==> config.mk <==
export PLATFORM = ihp-sg13g2
export DESIGN_NAME = primegen
export DESIGN_NICKNAME = d
export VERILOG_FILES = /design/src/rtl/primegen.sv
export SDC_FILE = /design/constraint.sdc
export NUM_CORES = 1
export LEC_CHECK = 0
export ABC_AREA = 1
export CAP_MARGIN = 40
export CORE_MARGIN = 22
export CORE_UTILIZATION = 50
export CTS_BUF_LIST = sg13g2_buf_8 sg13g2_buf_16
export DETAILED_ROUTE_END_ITERATION = 10
export DONT_BUFFER_PORTS = 1
export PLACE_DENSITY = 0.67
export SETUP_SLACK_MARGIN = 0.3
export SLEW_MARGIN = 20
export SYNTH_ARGS = -nofsm -noshare
export SYNTH_HDL_FRONTEND = slang
export SYNTH_SLANG_ARGS = --single-unit
export TNS_END_PERCENT = 30
==> constraint.sdc <==
create_clock -name clk -period 3.4 [get_ports clk]
set_clock_uncertainty 0.15 [all_clocks]
set_input_delay 1.02 -clock clk [delete_from_list [all_inputs] [get_ports clk]]
set_output_delay 1.02 -clock clk [all_outputs]
set_load 0.05 [all_outputs]
==> src/rtl/primegen.sv <==
// primegen: ascending prime generator (1,2,3,5,...) by trial division behind a go/ready handshake; clk, rst (async active-low), go in; ready, sticky error, 16-bit res out
module primegen (
  input  logic        clk,
  input  logic        rst,
  input  logic        go,
  output logic        ready,
  output logic        error,
  output logic [15:0] res
);
  typedef enum logic [2:0] {IDLE, NEXT, TEST, DIV, CHECK, DONE, ERR} state_t;
  state_t state, state_nx;
  logic go_q, error_nx;
  logic [15:0] res_nx, dvd, dvd_nx;
  logic [16:0] c, c_nx, sq, sq_nx;
  logic [8:0] d, d_nx, rem, rem_nx;
  logic [3:0] cnt, cnt_nx;
  logic [9:0] shift, diff;
  assign ready = state == IDLE;
  assign shift = {rem, dvd[15]};
  assign diff = shift - {1'b0, d};
  always_ff @(posedge clk or negedge rst)
    if (!rst) begin
      state <= IDLE;
      go_q  <= 1'b0;
      error <= 1'b0;
      res   <= 16'd1;
      c     <= '0;
      d     <= '0;
      sq    <= '0;
      dvd   <= '0;
      rem   <= '0;
      cnt   <= '0;
    end else begin
      state <= state_nx;
      go_q  <= go;
      error <= error_nx;
      res   <= res_nx;
      c     <= c_nx;
      d     <= d_nx;
      sq    <= sq_nx;
      dvd   <= dvd_nx;
      rem   <= rem_nx;
      cnt   <= cnt_nx;
    end
  always_comb begin
    state_nx = state;
    error_nx = error;
    res_nx   = res;
    c_nx     = c;
    d_nx     = d;
    sq_nx    = sq;
    dvd_nx   = dvd;
    rem_nx   = rem;
    cnt_nx   = cnt;
    case (state)
      IDLE: state_nx = go && !go_q && !error ? NEXT : IDLE;
      NEXT: begin
        c_nx     = res == 16'd1 ? 17'd2 : res == 16'd2 ? 17'd3 : {1'b0, res} + 17'd2;
        d_nx     = 9'd3;
        sq_nx    = 17'd9;
        state_nx = res <= 16'd2 || 17'd9 > c_nx ? DONE : TEST;
      end
      TEST: begin
        dvd_nx   = c[15:0];
        rem_nx   = '0;
        cnt_nx   = '0;
        state_nx = DIV;
      end
      DIV: begin
        rem_nx   = diff[9] ? shift[8:0] : diff[8:0];
        dvd_nx   = {dvd[14:0], 1'b0};
        cnt_nx   = cnt + 4'd1;
        state_nx = cnt == 4'd15 ? CHECK : DIV;
      end
      CHECK:
        if (rem == '0) begin
          c_nx     = c + 17'd2;
          d_nx     = 9'd3;
          sq_nx    = 17'd9;
          state_nx = c_nx[16] ? ERR : TEST;
        end else begin
          sq_nx    = sq + {6'd0, d, 2'd0} + 17'd4;
          d_nx     = d + 9'd2;
          state_nx = sq_nx > c ? DONE : TEST;
        end
      DONE: begin
        res_nx   = c[15:0];
        state_nx = IDLE;
      end
      ERR: begin
        error_nx = 1'b1;
        state_nx = IDLE;
      end
      default: state_nx = IDLE;
    endcase
  end
endmodule

==> reports/results.ini, run 1 <==
[clock_network]
clk_pin_slew_worst_paths_ns=0.03
cts_buffer_depth=2
cts_root_buffer=buf_8
clock_latency_ns=0.29
cts_sinks=91
post-cts-setup-buffers=0
hold_buffers=0
cts_max_level=4
cts_resized=0
cts_made_buffers=17
cts_tree=done

[die]
dieHeight_um=186
fp.dieW_um=186
start_util=0.510
die_area_um2=34700
placementRows=37
ios=21
core_area_um2=19900
nWellTaps=0

[drt]
route.metal3.wl_um=7700
drtAntennaViolNets=0
drc=0
drt_wl_total_um=18200
wl_per_cell_um=22.9
highest_layer=Metal4
first_pass_iters=4
drt_iter0_drc=227
via_per_inst=6.25
vias=4956
route.metal4.wl_um=507
wirelength_metal2_um=9960

[synthesis]
synth_nets=770
ys_ff_latch=91
synth_top_area_frac=0.440
syn-cell-area_um2=10100
yosys.area.top_type=dfrbpq_1
ys_warn_count=1
syn_area_per_cell_um2=13.2
netlist_instances=767
synth_top_flop_cell=dfrbpq_1
ys_types=26
ys_top_cells_by_area=dfrbpq_1 (44%), nand2_1 (11%), o21ai_1 (7.5%)
seq_area_frac_synth=0.440

[sta]
relSlewSlack=0.687
timing.hold.ws_ns=0.138
drv_fanout=1
drv_slew=0
timing.final.crit_share=0.739
fmax_mhz=398
rsz0062_at_grt=false
fin_tns_setup_ns=0
period_needed_ns=2.51
setup_violations=0
hold_viol_final=0
tightestPinTransition_ns=0.785

[global_routing]
grt_pass1_wl_um=29700
grt_pass1_vias=4846
grtUsageTotal=0.0737
gr-total-overflow=0
antenna_found_initial=0
grt_max_degree=92

[final_layout]
postLayoutCoreUtil=0.549
n_antenna_cell=0
fillers=1109
nets=793
area_delta_synth_final_pct=7.70
drive_gt1_frac=0.0467

[hold_path]
hp-class=flop to flop

[setup_path]
required_ns=3.42
crit_family=simple AND/OR/NAND/NOR gates
cp-end-kind=flop
path_buf_inv=2
cp_cell_sequence=inv_1, nand2b_1, nand2_2, o21ai_1, nand2_2, nand2_2, nand2_2, nand2_2, nand3_1, nand2_2, nand3_1, nand3_1, nand3_1, inv_4, nand2_2, nand2b_1, nand2_1, nor2_2, nor3_1, nor2_1, nand2_2, nand2_2, nand2_2, nand2_2
cp.arrival_ns=2.54
path_class=flop to flop
slowest_delay_ns=0.23
cp-start-kind=flop
cp_common_cell=nand2_2
cpMaxStageDelayCell=dfrbpq_1
path_max_fanout=5

[run_status]
status=finished with violations
violations=fanout limit

[power_and_ir_drop]
p_leak_nw=616
p_total_w=0.00453
p_per_area_nw_per_um2=415
irDropWorstVdd_mv=5.17

[placed_design]
port_buffers=0
hpwlAfterDp_um=13800
gp_congestion=0.465

[flow_run]
max-cap-violations=0

placed cells by master (no fill, tap or decap):
| cell type | netlist | routed |
|---|---|---|
| and3_1 | 2 | 2 |
| a21oi_1 | 44 | 44 |
| dfrbpq_1 | 91 | 91 |
| xnor2_1 | 29 | 29 |
| nand2b_1 | 13 | 13 |
| inv_1 | 108 | 113 |
| inv_4 | 1 | 1 |
| nor2_1 | 69 | 69 |
| nand3_1 | 52 | 52 |
| o21ai_1 | 84 | 84 |
| buf_8 | 1 | 1 |
| a22oi_1 | 15 | 15 |
| xor2_1 | 16 | 16 |
| a21o_1 | 3 | 3 |
| nand2_2 | 15 | 15 |
| and2_1 | 2 | 2 |
| nand2_1 | 160 | 160 |
| nor2b_1 | 6 | 6 |
| nor4_1 | 5 | 5 |
| nor2_2 | 4 | 4 |
| nor3_1 | 19 | 19 |
| buf_1 | 17 | 24 |
| nand3b_1 | 3 | 3 |
| buf_16 | 0 | 16 |
| nand4_1 | 6 | 6 |
per-layer routing:
metal | up-vias | track usage
Metal4 | 0 | 0.000661
Metal5 | - | 0
Metal3 | 104 | 0.114
Metal1 | 2592 | -
Metal2 | 2260 | 0.189
registers in the layout (all words and copies together), names as in the netlist:
| signal | cells |
|---|---|
| dvd | 16 |
| c | 17 |
| go_q | 1 |
| res | 16 |
| sq | 16 |
| error | 1 |
| state | 3 |
| rem | 9 |
| d | 8 |
| cnt | 4 |
final timing paths:
path,startpoint,endpoint,slack (ns),depth (start not counted)
worst max-delay path,sq[0],state[2],0.89,24
worst min-delay path,res[0],res[0],0.14,2
worst max register to register,sq[0],state[2],0.89,24
worst min register to register,res[0],res[0],0.14,2
max in group asynchronous,rst,sq[5],2.36,0
min in group asynchronous,rst,c[15],0.68,0
cell families (layout without fill, tap and decap cells):
group	Yosys count	after routing	share of synthesized area
and+or+nand+nor	356	356	0.285
DFF	91	91	0.440
xor gates and xnor gates	45	45	0.0645
buffers and inverters	129	155	0.0759
AOI/OAI and AO/OA	146	146	0.134
through the flow:
stage,cells,setup slack (ns),instance area [um^2]
2_1_floorplan,767,1.20,10100
3_3_place_gp,771,1.01,10100
3_5_place_dp,771,0.916,10100
4_1_cts,793,0.893,10900
5_1_grt,793,0.633,10900
6_report,793,0.887,10900
where the power goes:
| group | switching (W) | internal [W] | total (W) |
|---|---|---|---|
| sequential | 0.000288 | 0.00191 | 0.00220 |
| combinational | 0.000841 | 0.000448 | 0.00129 |
| clock | 0.000335 | 0.000708 | 0.00104 |
| total | 0.00146 | 0.00306 | 0.00453 |
layout make-up:
cell class	count	area [um^2]	area share
Multi-Input combinational cell	547	4900	0.449
Sequential cell	91	4460	0.409
Clock buffer	17	749	0.0687
Inverter	109	599	0.0549
Timing Repair Buffer	24	174	0.0160
Clock inverter	5	27.2	0.00249
Yosys cell counts, types with 16 or more instances:
cell / number
nor3_1: 19
o21ai_1: 84
inv_1: 108
buf_1: 17
nand2_1: 160
nand3_1: 52
xnor2_1: 29
xor2_1: 16
a21oi_1: 44
dfrbpq_1: 91
nor2_1: 69
tightest hold or removal path: stages, from the launching register on:
cell	delay (ns)
dfrbpq_1	0.18
nand2_1	0.04
o21ai_1	0.04
Power figures use the tool's default switching activity.
==> run 2, diff against run 1 <==
Settings changed: ABC_AREA 1 to 0.
Clock period 3.4 ns to 2.5 ns, I/O delays scaled along.
==> reports/results.ini, run 2 <==
[run_status]
status=finished with violations
violations=fanout limit

[sta]
drv_fanout=1  ; unchanged
hold_viol_final=0  ; unchanged
relSlewSlack=0.841  ; +0.154
period_needed_ns=2.27  ; -0.246 ns
fin_tns_setup_ns=0  ; unchanged
setup_violations=0  ; unchanged
timing.final.crit_share=0.907  ; +0.168
tightestPinTransition_ns=0.398  ; -0.387 ns
drv_slew=0  ; unchanged
fmax_mhz=441  ; +11%
finalWorstSetupSlack_ns=0.233  ; -0.654 ns
rsz0062_at_grt=true

[setup_path]
path_class=flop to flop
reg2reg_slack_ns=0.23  ; -0.65 ns
cp-end-kind=flop
path_max_fanout=5  ; unchanged
r2r-start=sq[0]
crit_start=sq[0]
required_ns=2.52  ; -0.90 ns
cp-start-kind=flop
cp.arrival_ns=2.28  ; -0.26 ns

[synthesis]
syn_area_per_cell_um2=13.9  ; +5.3%
netlist_instances=823  ; +7.3%
ys_types=36  ; +38%
yosys.area.top_type=dfrbpq_1
syn-cell-area_um2=11400  ; +13%
synth_top_area_frac=0.389  ; -0.0507
post-synth-top-count-cell=o21ai_1
synth_top_flop_cell=dfrbpq_1
ys_warn_count=1  ; unchanged
seq_area_frac_synth=0.389  ; -0.0507
ys_ff_latch=91  ; unchanged
netlist_top_cells_count=o21ai_1 (103), dfrbpq_1 (91), nand2_1 (90)
synth_nets=826  ; +7.3%
ys_top_cells_by_area=dfrbpq_1 (39%), o21ai_1 (8.2%), nand2_1 (5.7%)

[final_layout]
final_common_cell=o21ai_1
largest-register=c
most-common-layout-cells=o21ai_1 (103), nand2_1 (88), buf_1 (88)
largest_reg_flops=17  ; unchanged
nets=867  ; +9.3%
drive_gt1_frac=0.0542  ; +0.00755
area_delta_synth_final_pct=7.69  ; about the same
finalNonFillerCells=867  ; +9.3%
n_antenna_cell=0  ; unchanged
postLayoutCoreUtil=0.553  ; +0.00408

[die]
start_util=0.514  ; +0.00386
fp.dieW_um=195  ; +4.8%
ios=21  ; unchanged
placementRows=39  ; +5.4%
dieHeight_um=195  ; +4.8%
die_area_um2=38100  ; +9.9%
core_area_um2=22300  ; +12%
nWellTaps=0  ; unchanged

[clock_network]
clk_pin_slew_worst_paths_ns=0.03  ; about the same
clock_latency_ns=0.30  ; about the same
cts_max_level=4  ; unchanged
cts_made_buffers=17  ; unchanged
cts_root_buffer=buf_8
cts_sinks=91  ; unchanged
hold_buffers=0  ; unchanged
cts_tree=done
cts_buffer_depth=2  ; unchanged

[drt]
drc=0  ; unchanged
route.metal4.wl_um=928  ; +83%
drt_iter0_drc=299  ; +32%
first_pass_iters=5  ; +1
vias=5812  ; +17%
drt_wl_total_um=22400  ; +24%
route.metal3.wl_um=10200  ; +32%
drtAntennaViolNets=0  ; unchanged
via_per_inst=6.70  ; +7.3%
wl_per_cell_um=25.9  ; +13%
wirelength_metal2_um=11300  ; +13%

[power_and_ir_drop]
irDropWorstVdd_mv=8.13  ; +57%
p_leak_nw=689  ; +12%
p_per_area_nw_per_um2=518  ; +25%

[placed_design]
gp_congestion=0.492  ; +5.8%
hpwlAfterDp_um=16400  ; +19%
dp_cells=808  ; +4.8%
port_buffers=0  ; unchanged
dp_slack_ns=0.0372  ; -0.879 ns

[hold_path]
hp-class=flop to flop
hp-start=dvd[0]

[global_routing]
antenna_found_initial=0  ; unchanged
grt_max_degree=92  ; unchanged
grt_pass1_wl_um=35400  ; +19%
grt_pass1_vias=5617  ; +16%
grtUsageTotal=0.0782  ; +0.00452
gr-total-overflow=0  ; unchanged

[flow_run]
max-cap-violations=0  ; unchanged

## run 2: worst paths after layout
path / endpoint / cells past startpoint
max: state[0] / 14
min: dvd[0] / 2
max reg2reg: state[0] / 14
min reg2reg: dvd[0] / 2
max in group asynchronous: d[7] / 0
min in group asynchronous: dvd[12] / 0
## run 2: area by class of cell
cell class,instances,area [um^2]
fillers,1239,9960
multi-input cells,615,6130
flip-flops and latches,91,4470
clock buffers,17,749
repair buffers,96,717
inverters,43,234
clock inverters,5,27.2
## run 2: what timing repair did
action | 4_1_cts | 5_1_grt
gates resized for setup | 11 | 3
setup buffers | 19 | 18
pin swaps | 16 | 20
setup endpoints to repair | 5 | 17
## run 2: logic make-up (layout without fill, tap and decap cells)
group / Yosys count / after routing / synth area share
and+or+nand+nor: 313 / 313 / 0.240
AOI/OAI and AO/OA: 232 / 232 / 0.201
buffers and inverters: 117 / 161 / 0.0770
DFF: 91 / 91 / 0.389
xor gates and xnor gates: 57 / 57 / 0.0723
muxes: 13 / 13 / 0.0208
## run 2: per-stage QoR
step / hold slack [ns] / power (W) / instance area, um^2
floorplan: 0.111 / 0.00439 / 11400
global placement: 0.123 / 0.00484 / 11200
detailed placement: 0.134 / 0.00490 / 11200
CTS: 0.142 / 0.00636 / 12200
global route: 0.164 / 0.00674 / 12300
finish: 0.141 / 0.00639 / 12300
## run 2: where the power goes
group          internal, W  switching, W
Clock             0.000963      0.000461
Sequential         0.00263      0.000375
Combinational     0.000767       0.00118
## run 2: critical path, stage by stage (launching register included)
cell and delay, ns:
dfrbpq_2 0.21, o21ai_1 0.09, a221oi_1 0.23, buf_1 0.13, buf_1 0.08, and3_1 0.12, o21ai_1 0.07, a221oi_1 0.16
buf_2 0.12, or4_1 0.09, and4_1 0.18, a21oi_2 0.06, o21ai_1 0.13, nand4_1 0.21, nand3b_1 0.10
## run 2: layer usage
| metal | track usage | vias to the layer above | share of wire |
|---|---|---|---|
| Metal3 | 0.129 | 173 | 0.45 |
| Metal1 | - | 2966 | - |
| Metal2 | 0.189 | 2666 | 0.50 |
| Metal5 | 0 | - | 0.0022 |
| Metal4 | 0.00139 | 7 | 0.041 |
==> run 3, diff against run 2 <==
Settings changed: ABC_AREA 0 to 1.
==> reports/results.ini, run 3 (same netlist as run 1, synthesis figures left out) <==
[sta]
setup_violations=0  ; unchanged
drv_slew=0  ; unchanged
fmax_mhz=429  ; -2.9%
timing.hold.ws_ns=0.140  ; -0.000821 ns
timing.final.crit_share=0.933  ; +0.0268
period_needed_ns=2.33  ; +0.0669 ns
relSlewSlack=0.871  ; +0.0295
rsz0062_at_grt=true
drv_fanout=1  ; unchanged
finalWorstSetupSlack_ns=0.166  ; -0.0669 ns
hold_viol_final=0  ; unchanged
tightestPinTransition_ns=0.324  ; -0.0740 ns

[setup_path]
r2r_cells=22  ; +8
r2r_end=state[2]
path_max_fanout=3  ; -2
cp.arrival_ns=2.36  ; +0.08 ns
r2r-start=d[1]
path_class=flop to flop
cp-start-kind=flop
required_ns=2.53  ; about the same
cp-end-kind=flop
reg2reg_slack_ns=0.17  ; -0.07 ns

[hold_path]
hold_depth=2  ; unchanged
hp-class=flop to flop
hp-start=res[0]
whs_endpoint=res[0]

[drt]
drt_iter0_drc=335  ; +12%
vias=5235  ; -9.9%
first_pass_iters=5  ; unchanged
wl_per_cell_um=22.8  ; -12%
drc=0  ; unchanged
route.metal4.wl_um=740  ; -20%
via_per_inst=6.20  ; -7.6%
drt_wl_total_um=19300  ; -14%
wirelength_metal2_um=10500  ; -6.9%
route.metal3.wl_um=8010  ; -21%
drtAntennaViolNets=0  ; unchanged
highest_layer=Metal4

[die]
ios=21  ; unchanged
die_area_um2=34700  ; -9.0%
placementRows=37  ; -5.1%
fp.dieW_um=186  ; -4.6%
nWellTaps=0  ; unchanged
dieHeight_um=186  ; -4.6%
core_area_um2=19900  ; -11%
start_util=0.510  ; -0.00386

[final_layout]
nets=845  ; -2.5%
most-common-layout-cells=nand2_1 (147), inv_1 (103), dfrbpq_1 (86)
n_antenna_cell=0  ; unchanged
drive_gt1_frac=0.107  ; +0.0523
postLayoutCoreUtil=0.579  ; +0.0257
fillers=1093  ; -12%
largest_reg_flops=17  ; unchanged
area_delta_synth_final_pct=13.5
largest-register=c
final_common_cell=nand2_1

[clock_network]
cts_root_buffer=buf_8
cts_max_level=4  ; unchanged
cts_sinks=91  ; unchanged
cts_tree=done
cts_buffer_depth=2  ; unchanged
cts_made_buffers=17  ; unchanged
clock_latency_ns=0.29  ; about the same
hold_buffers=0  ; unchanged
clk_pin_slew_worst_paths_ns=0.03  ; about the same

[global_routing]
grt_pass1_wl_um=30300  ; -15%
grt_max_degree=92  ; unchanged
grtUsageTotal=0.0752  ; -0.00297
grt_pass1_vias=4974  ; -11%
gr-total-overflow=0  ; unchanged
antenna_found_initial=0  ; unchanged

[placed_design]
hpwlAfterDp_um=14100  ; -14%
gp_congestion=0.465  ; -5.6%
dp_slack_ns=0.0413  ; +0.00413 ns
port_buffers=0  ; unchanged

[power_and_ir_drop]
p_per_area_nw_per_um2=560  ; +8.1%
irDropWorstVdd_mv=11.8  ; +45%
p_leak_nw=581  ; -16%

[flow_run]
max-cap-violations=0  ; unchanged

[run_status]
violations=fanout limit
status=finished with violations

[run 3: power by group]
part | switching (W) | total, W | internal (W)
Sequential | 0.000334 | 0.00293 | 0.00260
Combinational | 0.00132 | 0.00209 | 0.000766
Clock | 0.000457 | 0.00142 | 0.000963
Total | 0.00212 | 0.00644 | 0.00433
[run 3: what timing repair did]
item | CTS | global route
resized for setup | 18 | 34
setup buffers | 19 | 22
setup endpoints to repair | 15 | 24
pin swaps | 10 | 21
[run 3: how the worst max path moves through the flow]
stage          startpoint        to  slack (ns)  cells past startpoint
3_5_place_dp         d[1]  state[2]        0.04                     21
2_1_floorplan      res[1]     c[15]        0.30                     23
3_3_place_gp         d[1]  state[2]        0.13                     21
4_1_cts              d[1]  state[0]        0.22                     22
6_report             d[1]  state[2]        0.17                     22
5_1_grt             sq[3]  state[0]       -0.03                     22
[run 3: cell type report]
| cell class | instances | area (um^2) | area share |
|---|---|---|---|
| clock buffers | 17 | 749 | 0.0652 |
| clock inverters | 5 | 27.2 | 0.00237 |
| inverters | 109 | 617 | 0.0536 |
| multi-input cells | 547 | 5040 | 0.438 |
| flip-flops and latches | 91 | 4470 | 0.388 |
| repair buffers | 76 | 599 | 0.0521 |
[run 3: metal layers]
metal	track usage	up-vias
Metal1	-	2711
Metal2	0.194	2390
Metal3	0.116	134
Metal4	0.000926	0
Metal5	0	-
[run 3: critical path: stages (launching register included)]
cell and delay [ns]:
dfrbpq_2 0.20, xor2_1 0.15, nand2_2 0.09, o21ai_1 0.15, nand2_2 0.08, nand2_2 0.06
nand2_2 0.06, nand2_2 0.05, nand3_1 0.09, nand2_2 0.06, nand3_1 0.10, nand3_1 0.08
nand3_1 0.08, buf_4 0.10, inv_4 0.03, nand3_1 0.14, xnor2_1 0.16, o21ai_1 0.12
nor2_2 0.09, nand2_2 0.07, nand2_2 0.04, nand2_2 0.06, nand2_2 0.03
[run 3: through the flow]
| step | std cells | TNS (ns) | power, W | instance area (um^2) |
|---|---|---|---|---|
| 5_1_grt | 845 | -0.0641 | 0.00679 | 11500 |
| 2_1_floorplan | 767 | 0 | 0.00427 | 10100 |
| 3_3_place_gp | 782 | 0 | 0.00472 | 10200 |
| 3_5_place_dp | 782 | 0 | 0.00478 | 10200 |
| 4_1_cts | 823 | 0 | 0.00627 | 11200 |
| 6_report | 845 | 0 | 0.00644 | 11500 |
